File: src/rtl/serial_add_sub_pkg.sv
// Shared definitions for the bit-serial adder/subtractor.
//   - ST_IDLE / ST_RUN / ST_DONE : FSM state encodings
//   - state_t                    : 2-bit state type
//   - counter_width()            : bit-counter width for a given operand width
package serial_add_sub_pkg;

    typedef logic [1:0] state_t;

    localparam state_t ST_IDLE = 2'd0;
    localparam state_t ST_RUN  = 2'd1;
    localparam state_t ST_DONE = 2'd2;

    // The counter only has to reach width-1, so clog2(width) bits suffice.
    // It is never narrower than one bit.
    function automatic int counter_width(input int width);
        return (width > 2) ? $clog2(width) : 1;
    endfunction

endpackage

File: src/rtl/serial_add_sub_full_adder.sv
// Single-bit full adder cell: the bit-slice of the serial adder.
//   A_i, B_i : operand bits
//   C_i      : carry in
//   S_o      : sum bit
//   C_o      : carry out
module full_adder (
    input  logic A_i,
    input  logic B_i,
    input  logic C_i,
    output logic S_o,
    output logic C_o
);

    assign S_o = A_i ^ B_i ^ C_i;
    assign C_o = (A_i & B_i) | (C_i & (A_i ^ B_i));

endmodule

File: src/rtl/serial_add_sub.sv
// Bit-serial WIDTH-bit adder/subtractor. It processes one bit per clock,
// LSB first, through a single full_adder cell and a carry flop.
//   clk_i, rst_ni  : clock, asynchronous active-low reset
//   Start_i        : request, sampled only when not busy
//   Sub_i          : 0 = A+B, 1 = A-B (captured with Start_i)
//   A_i, B_i       : operands (captured with Start_i)
//   Busy_o         : high while an operation is in progress
//   Done_o         : one-cycle pulse when S_o/C_o/V_o are updated
//   S_o, C_o, V_o  : result, carry-out (subtract: 1 = no borrow), overflow
module serial_add_sub
    import serial_add_sub_pkg::*;
#(
    parameter int WIDTH = 8
) (
    input  logic             clk_i,
    input  logic             rst_ni,
    input  logic             Start_i,
    input  logic             Sub_i,
    input  logic [WIDTH-1:0] A_i,
    input  logic [WIDTH-1:0] B_i,
    output logic             Busy_o,
    output logic             Done_o,
    output logic [WIDTH-1:0] S_o,
    output logic             C_o,
    output logic             V_o
);

    localparam int               CNT_W = counter_width(WIDTH);
    localparam logic [CNT_W-1:0] LAST  = CNT_W'(WIDTH - 1);

    state_t           state;
    logic [WIDTH-1:0] a_sh;
    logic [WIDTH-1:0] b_sh;   // B already conditionally inverted
    logic [WIDTH-1:0] r_sh;
    logic             carry;
    logic [CNT_W-1:0] cnt;

    logic             fa_s;
    logic             fa_c;
    logic [WIDTH-1:0] r_next;

    full_adder u_fa (
        .A_i (a_sh[0]),
        .B_i (b_sh[0]),
        .C_i (carry),
        .S_o (fa_s),
        .C_o (fa_c)
    );

    // The sum bit enters at the MSB, so after WIDTH shifts the LSB of the
    // result has reached bit 0.
    assign r_next = {fa_s, r_sh[WIDTH-1:1]};

    always_ff @(posedge clk_i or negedge rst_ni) begin
        if (!rst_ni) begin
            state  <= ST_IDLE;
            a_sh   <= '0;
            b_sh   <= '0;
            r_sh   <= '0;
            carry  <= 1'b0;
            cnt    <= '0;
            Busy_o <= 1'b0;
            Done_o <= 1'b0;
            S_o    <= '0;
            C_o    <= 1'b0;
            V_o    <= 1'b0;
        end else begin
            case (state)
                ST_IDLE, ST_DONE: begin
                    Done_o <= 1'b0;
                    if (Start_i) begin
                        // Subtraction is A + ~B + 1: invert B here and
                        // preload the carry with the +1.
                        a_sh   <= A_i;
                        b_sh   <= B_i ^ {WIDTH{Sub_i}};
                        carry  <= Sub_i;
                        cnt    <= '0;
                        Busy_o <= 1'b1;
                        state  <= ST_RUN;
                    end else begin
                        state  <= ST_IDLE;
                    end
                end

                ST_RUN: begin
                    a_sh  <= a_sh >> 1;
                    b_sh  <= b_sh >> 1;
                    r_sh  <= r_next;
                    carry <= fa_c;
                    cnt   <= cnt + 1'b1;
                    if (cnt == LAST) begin
                        // On the MSB step, the carry flop holds the carry
                        // into the MSB. Overflow is that carry XOR the
                        // carry out of the MSB.
                        S_o    <= r_next;
                        C_o    <= fa_c;
                        V_o    <= carry ^ fa_c;
                        Busy_o <= 1'b0;
                        Done_o <= 1'b1;
                        state  <= ST_DONE;
                    end
                end

                default: begin
                    Busy_o <= 1'b0;
                    Done_o <= 1'b0;
                    state  <= ST_IDLE;
                end
            endcase
        end
    end

endmodule

File: config.mk
export PLATFORM = ihp-sg13g2
export DESIGN_NAME = serial_add_sub
export DESIGN_NICKNAME = d
export VERILOG_FILES = /design/src/rtl/serial_add_sub_pkg.sv /design/src/rtl/serial_add_sub_full_adder.sv /design/src/rtl/serial_add_sub.sv
export SDC_FILE = /design/constraint.sdc
export NUM_CORES = 1
export LEC_CHECK = 0
export ABC_AREA = 1
export BUFFER_PORTS_ARGS = -buffer_cell sg13g2_buf_2
export CORE_ASPECT_RATIO = 0.7
export CORE_UTILIZATION = 55
export CTS_BUF_LIST = sg13g2_buf_16
export DETAILED_ROUTE_END_ITERATION = 7
export GPL_TIMING_DRIVEN = 0
export PLACE_DENSITY = 0.81
export SLEW_MARGIN = 15
export SYNTH_ARGS = -nofsm -noshare
export SYNTH_HDL_FRONTEND = slang
export SYNTH_SLANG_ARGS = --single-unit
File: constraint.sdc
create_clock -name clk_i -period 1.3 [get_ports clk_i]
set_clock_uncertainty 0.2 [all_clocks]
set_input_delay 0.26 -clock clk_i [delete_from_list [all_inputs] [get_ports clk_i]]
set_output_delay 0.26 -clock clk_i [all_outputs]
set_load 0.03 [all_outputs]
==> impl_metrics.toml, run 1 <==
[pwr]
vdd_drop_max_mv = 8.43
comb_power_share_pct = 24.4
p_per_area_nw_per_um2 = 1330
pwr-share-clk_pct = 25.7
switching_power_mw = 1.41
p_leak_nw = 123
switching_share_pct = 26.2
finalPower_mw = 5.37
seqPwrFrac_pct = 49.9
internal-power_mw = 3.96

[floorplan]
die_w_um = 127
coreArea_sq_um = 5520
tap_cells = 0
die-area_sq_um = 12500
row_count = 16
io_pins = 32
initial_core_util_pct = 58.5
die_h_um = 99.1

[final_layout]
drive_above_1_share_pct = 20.6
final_nets = 275
multi_input_area_sq_um = 1060
regArea_sq_um = 1960
n_antenna_cell = 0
utilization_pct = 73.4
fillers = 241
fin_cells = 253
area_growth_pct = 25.5

[detailed_routing]
dr.pass1.iters = 4
drt_wl_total_mm = 5.92
drc_errors = 0
drt_iter0_drc = 92
antenna_left = 0
via_count = 1414
wl_per_cell_um = 23.4
via_per_inst = 5.59

[critical_path]
r2r_setup_slack_ps = 80
path_max_fanout = 8
r2r-start = "state[0]"
cp_num_buf_inv = 4
startpoint_type = "register"
crit_path_start = "state[0]"
timing.rr.end = "S_o[0]"
cpMaxStageDelayCell = "dfrbpq_1"
worstPathCellList = "inv_1 -> nor2_2 -> inv_1 -> nor2_2 -> buf_2 -> buf_2 -> nand2_1 -> o21ai_1"
worstRegToRegCells = 8
critPathMaxStageDelay_ps = 200
critical-path-top-delay-family = "buffers and inverters"
end_kind = "register"
endpoint = "S_o[0]"
cp.depth = 8
setup.worst_path.class = "register to register"
cp_data_arrival_time_ps = 1040
critical_path_required_ps = 1120

[synth]
synth_top_cell_by_area = "dfrbpq_1"
synth_top_area_share_pct = 60.8
synth_area_sq_um = 3220
synth_flop_cell = "dfrbpq_1"
ys_ff_latch = 40
synth-seq-area-share_pct = 60.8
avgSynthCellArea_sq_um = 16.4
synth.distinct_cells = 13
yosys_warnings = 1
synthesis.nets = 217
synthCells = 197
netlist_top_cells_count = "nand2_1 (57), dfrbpq_1 (40), inv_1 (26), o21ai_1 (18)"
synth_most_common_cell = "nand2_1"
synthTopCellsByArea = "dfrbpq_1 (61%), nand2_1 (13%), o21ai_1 (5.1%)"

[timing]
setup_viol = 0
tightest_slew_ps = 238
final.period_utilization_pct = 94.1
slew_headroom_pct = 90.5
fmax_ghz = 0.818
drv_fanout = 0
hold_viol = 0
maxSlewViolCount = 0
fin_ws_ps = 77.2
fin_crit_ps = 1220
tns_ps = 0

[hold_path]
worstHoldPathType = "primary input to register"
hold_depth = 3

[placement]
hpwlAfterDp_mm = 4.40
pre_cts_ws_ps = -158
gp_congestion = 0.487
io_buffers = 30
dp_cells = 242

[global_route]
grt_first_pass_wirelength_mm = 9.55
grt_overflow = 0
grt_pass1_vias = 1492
grt_start_max_net_pins = 9
grt_usage_pct = 7.07
antenna_found_initial = 0

[cts]
clock_latency_ps = 160
cts_buffer_depth = 2
cts_buffers = 9
h-tree-depth = 3
cts_tree = "built"
cts_root_buf = "buf_16"
clock_sinks = 40
cts_hold_buf = 0
clkTransAtPathRegs_ps = 20

[run_status]
status = "complete, no violations"

[run]
max_cap_violations = 0
area by class of cell:
class / count / share of cell area, %
multi-input cells: 123 / 26.3
repair buffers: 47 / 10.2
clock buffers: 9 / 10.1
inverters: 26 / 3.50
flip-flops and latches: 40 / 48.4
plain buffers: 8 / 1.57
layer usage:
layer / vias up / part of all wire [%] / track usage, % / wire length (um)
Metal4: 0 / 1.7 / 0 / 103
Metal5: - / 0 / 0 / 0
Metal2: 623 / 53 / 18.0 / 3150
Metal3: 23 / 45 / 11.3 / 2670
Metal1: 768 / - / - / -
power by group through the flow:
stage | logic (mW) | registers [mW] | clock network, mW
2_1_floorplan | 0.687 | 2.79 | 0
3_3_place_gp | 1.15 | 2.67 | 0
3_5_place_dp | 1.25 | 2.69 | 0
4_1_cts | 1.29 | 2.68 | 1.39
5_1_grt | 1.47 | 2.72 | 1.44
6_report | 1.31 | 2.68 | 1.38
state kept, by name, indices dropped and copies added, names as in the netlist:
signal / cells
a_sh: 8
V_o: 1
b_sh: 8
S_o: 8
Busy_o: 1
cnt: 3
r_sh: 7
carry: 1
state: 2
C_o: 1
stage by stage:
stage | hold slack [ps] | cell area, sq um
2_1_floorplan | 67.8 | 3220
3_3_place_gp | 80.1 | 3500
3_5_place_dp | 82.2 | 3610
4_1_cts | 77.7 | 4020
5_1_grt | 89.9 | 4050
6_report | 81.8 | 4050
worst min path at each step:
stage / slack, ps / end / from
finish: 80 / a_sh[7] / A_i[7]
global route: 90 / a_sh[7] / A_i[7]
CTS: 80 / a_sh[7] / A_i[7]
detailed placement: 80 / S_o[7] / S_o[7]
global placement: 80 / b_sh[7] / b_sh[7]
floorplan: 70 / b_sh[7] / b_sh[7]
placed cells by master, fill, tap and decap left out, types with 7 or more instances in the layout:
cell	n
nand2_1	57
dfrbpq_1	40
buf_2	38
inv_1	26
o21ai_1	18
buf_1	16
nand3_1	10
nor2_1	9
a22oi_1	9
buf_16	9
a21oi_1	8
xor2_1	7
worst register-to-register path, stage by stage, from the launching register on:
cell	delay (ps)
dfrbpq_1	200
inv_1	50
nor2_2	110
inv_1	90
nor2_2	90
buf_2	110
buf_2	130
nand2_1	70
o21ai_1	50
cells by family (layout without fill, tap and decap cells):
kind of cell	Yosys count	count (layout)	synth area share (%)
xor gates and xnor gates	8	8	3.60
and+or+nand+nor	80	80	18.9
buffers and inverters	34	90	6.36
DFF	40	40	60.8
AOI/OAI and AO/OA	35	35	10.3
repair_timing:
| action | in CTS | in global routing |
|---|---|---|
| gates resized for setup | 4 | 4 |
| setup endpoints to repair | 13 | 23 |
| pin swaps | 0 | 1 |
| setup buffers | 0 | 2 |
Note: power is estimated with default switching activity, not from simulation.
==> inputs of run 2 (changes only) <==
Settings changed: CORE_ASPECT_RATIO 0.7 to unset.
Clock period 1.3 ns to 1.5 ns, I/O delays scaled along.
==> impl_metrics.toml, run 2 (synthesized netlist as in run 1, its figures left out) <==
[run_status]
status = "complete, no violations"

[cts]
cts_hold_buf = 0
clock_latency_ps = 160
cts_buffer_depth = 2
clkTransAtPathRegs_ps = 20
cts_buffers = 9
cts_tree = "built"
h-tree-depth = 3
cts_root_buf = "buf_16"
clock_sinks = 40
cts_setup_buffers = 0
cts_resized = 0

[floorplan]
coreArea_sq_um = 5450
row_count = 19
io_pins = 32
tap_cells = 0
die_h_um = 112
initial_core_util_pct = 59.2
die-area_sq_um = 12400
die_w_um = 112

[pwr]
pwr-share-clk_pct = 26.2
switching_share_pct = 26.0
p_per_area_nw_per_um2 = 1150
vdd_drop_max_mv = 10.1
finalPower_mw = 4.61
comb_power_share_pct = 23.5
internal-power_mw = 3.41
switching_power_mw = 1.20
p_leak_nw = 120
seqPwrFrac_pct = 50.4

[global_route]
grt_first_pass_wirelength_mm = 8.98
grt_start_max_net_pins = 9
grt_overflow = 0
antenna_found_initial = 0
grt_pass1_vias = 1525
grt_usage_pct = 6.64

[final_layout]
top_regs = "S_o x8, a_sh x8, b_sh x8"
n_antenna_cell = 0
utilization_pct = 73.7
final_common_cell = "nand2_1"
final_nets = 273
drive_above_1_share_pct = 17.9
layout_common_cells = "nand2_1 (57), dfrbpq_1 (40), buf_2 (33)"
area_growth_pct = 24.5

[timing]
setup_viol = 0
slew_headroom_pct = 90.6
fin_crit_ps = 1320
hold_viol = 0
maxSlewViolCount = 0
grt_setup_unrepaired = "false"
tns_ps = 0
fmax_ghz = 0.757
drv_fanout = 0
tightest_slew_ps = 235
final.period_utilization_pct = 88.1

[hold_path]
worstHoldPathType = "register to register"

[detailed_routing]
wl_per_cell_um = 21.8
dr.pass1.iters = 4
via_count = 1374
via_per_inst = 5.47
top_layer = "Metal4"
route.metal4.wl_um = 34
drt_iter0_drc = 51
route.metal3.wl_mm = 2.43
drt_wl_total_mm = 5.47
drc_errors = 0
antenna_left = 0
wl_metal2_mm = 3.01

[critical_path]
critical_path_required_ps = 1330
end_kind = "register"
setup.worst_path.class = "primary input to register"
r2r_setup_slack_ps = 180
startpoint_type = "primary input"
cp_data_arrival_time_ps = 1150
path_max_fanout = 8

[placement]
hpwlAfterDp_mm = 4.10
io_buffers = 30
gp_congestion = 0.469

[run]
max_cap_violations = 0
-- run 2: changes by cell type in the layout (fill, tap and decap cells not counted) --
cell and delta:
nor2_1 +1, nor2_2 -1, buf_4 -1, buf_1 +4
buf_2 -5
-- run 2: path summary, 6_finish.rpt --
path | startpoint | to | cells past startpoint
worst max-delay path | Start_i | a_sh[7] | 9
worst min-delay path | V_o | V_o | 2
worst max register to register | state[0] | a_sh[7] | 7
worst min register to register | V_o | V_o | 2
max in group asynchronous | rst_ni | b_sh[7] | 3
min in group asynchronous | rst_ni | a_sh[0] | 2
-- run 2: per-stage QoR --
stage / instance area [sq um] / instances / hold slack, ps / setup WS [ps]
2_1_floorplan: 3220 / 197 / 67.8 / 435
3_3_place_gp: 3500 / 227 / 78.7 / 210
3_5_place_dp: 3610 / 242 / 83.3 / 29.4
4_1_cts: 4010 / 251 / 90.6 / 182
5_1_grt: 4010 / 251 / 111 / 49.3
6_report: 4010 / 251 / 85.9 / 178
-- run 2: layer usage --
layer	up-vias	global-route usage, %
Metal3	8	11.1
Metal5	-	0
Metal1	764	-
Metal4	0	0
Metal2	602	16.1
-- run 2: cell type report --
type | count | area [sq um]
Timing Repair Buffer | 45 | 381
Sequential cell | 40 | 1960
Buffer | 8 | 63.5
Clock buffer | 9 | 408
Fill cell | 240 | 1430
Inverter | 26 | 142
Multi-Input combinational cell | 123 | 1060
-- run 2: power groups by stage --
stage               combinational (mW)  clock, mW  sequential [mW]
finish                            1.08       1.21             2.32
floorplan                        0.595          0             2.42
CTS                               1.09       1.21             2.32
detailed placement                1.07          0             2.33
global placement                 0.995          0             2.31
global route                      1.22       1.26             2.36
-- run 2: worst max-delay path: stages --
cell	delay, ps
buf_2	60
inv_1	40
nor2_2	40
buf_1	150
nor2_1	160
buf_2	130
buf_1	160
nand2_1	90
o21ai_1	40
==> inputs of run 3 (changes only) <==
Settings changed: PLACE_DENSITY 0.81 to 0.92.
==> impl_metrics.toml, run 3 (synthesized netlist as in run 1, its figures left out) <==
[critical_path]
cp_data_arrival_time_ps = 1180
critical_path_required_ps = 1310
worstRegToRegCells = 7
setup.worst_path.class = "primary input to register"
path_max_fanout = 8
timing.rr.end = "cnt[1]"
r2r_setup_slack_ps = 150
r2r-start = "state[0]"
startpoint_type = "primary input"
end_kind = "register"

[timing]
final.period_utilization_pct = 91.2
hold_viol = 0
fmax_ghz = 0.731
fin_crit_ps = 1370
drv_fanout = 0
setup_viol = 0
tns_ps = 0
maxSlewViolCount = 0
tightest_slew_ps = 241
grt_setup_unrepaired = "false"
slew_headroom_pct = 90.4
fin_hold_ws_ps = 85.7

[placement]
io_buffers = 30
gp_congestion = 0.472
hpwlAfterDp_mm = 4.30

[detailed_routing]
via_count = 1486
antenna_left = 0
dr.pass1.iters = 4
drc_errors = 0
wl_per_cell_um = 23.4
drt_iter0_drc = 75
drt_wl_total_mm = 5.88
via_per_inst = 5.92

[run_status]
status = "complete, no violations"

[final_layout]
regArea_sq_um = 1960
final_common_cell = "nand2_1"
layout_common_cells = "nand2_1 (57), dfrbpq_1 (40), buf_2 (33)"
drive_above_1_share_pct = 18.3
fillers = 224
area_growth_pct = 24.6
n_antenna_cell = 0
final_nets = 273
multi_input_area_sq_um = 1060
top_regs = "S_o x8, a_sh x8, b_sh x8"

[run]
max_cap_violations = 0

[hold_path]
worstHoldPathType = "register to register"
min_from = "Busy_o"
hold_depth = 2
min_to = "Busy_o"

[global_route]
metal4_usage_pct = 0.851
grt_usage_pct = 7.26
use_metal3_pct = 10.6
grt_most_used_layer = "Metal2"
grt_overflow = 0
grt_util_metal2_pct = 18.8
grt_pass1_vias = 1528
antenna_found_initial = 0
grt_start_max_net_pins = 9
grt_first_pass_wirelength_mm = 9.65

[pwr]
p_per_area_nw_per_um2 = 1150
p_leak_nw = 123
vdd_drop_max_mv = 14.8

[cts]
clkTransAtPathRegs_ps = 20
h-tree-depth = 3
cts_buffer_depth = 2
clock_latency_ps = 160
cts_buffers = 9
clock_sinks = 40
cts_root_buf = "buf_16"
cts_setup_buffers = 0
cts_tree = "built"

[floorplan]
die_h_um = 112
die_w_um = 112
coreArea_sq_um = 5450
tap_cells = 0
initial_core_util_pct = 59.2
io_pins = 32
die-area_sq_um = 12400
row_count = 19
[run 3: worst max-delay path: stages]
cell     delay [ps]
buf_2            60
inv_1            40
nor2_2           40
buf_1           150
nor2_2          130
buf_2           120
buf_1           160
nand2_1         110
o21ai_1          70
[run 3: metal layers]
metal / vias to the layer above / wire, um / share of wire, %
Metal1: 767 / - / -
Metal5: - / 0 / 0
Metal2: 674 / 3120 / 53
Metal3: 45 / 2460 / 42
Metal4: 0 / 299 / 5.1
[run 3: power breakdown]
part / internal, mW / total, mW / switching [mW]
sequential: 2.14 / 2.32 / 0.176
combinational: 0.397 / 1.12 / 0.728
clock: 0.869 / 1.19 / 0.324
total: 3.41 / 4.64 / 1.23
[run 3: timing repair]
item / 4_1_cts / 5_1_grt
resized for setup: 0 / 1
setup endpoints to repair: 0 / 1
hold buffers: 0 / 0
[run 3: worst max-delay path by stage]
stage,startpoint,endpoint,slack (ps)
floorplan,Start_i,a_sh[0],440
detailed placement,Start_i,cnt[1],-40
CTS,Start_i,cnt[1],70
global placement,Start_i,a_sh[3],240
finish,Start_i,cnt[1],130
global route,Start_i,cnt[1],40
[run 3: area by class of cell]
class | count | area share [%]
multi-input cells | 123 | 26.5
clock buffers | 9 | 10.2
plain buffers | 8 | 1.58
inverters | 26 | 3.52
flip-flops and latches | 40 | 48.8
repair buffers | 45 | 9.49
[run 3: per-stage QoR]
stage,instances,power [mW],area (sq um),util [%],setup WS (ps)
global placement,227,3.30,3500,64.2,238
finish,251,4.64,4020,73.8,133
floorplan,197,3.02,3220,-,435
detailed placement,242,3.41,3610,66.2,-40.5
global route,251,4.87,4020,73.8,40.8
CTS,251,4.65,4010,73.7,72.8
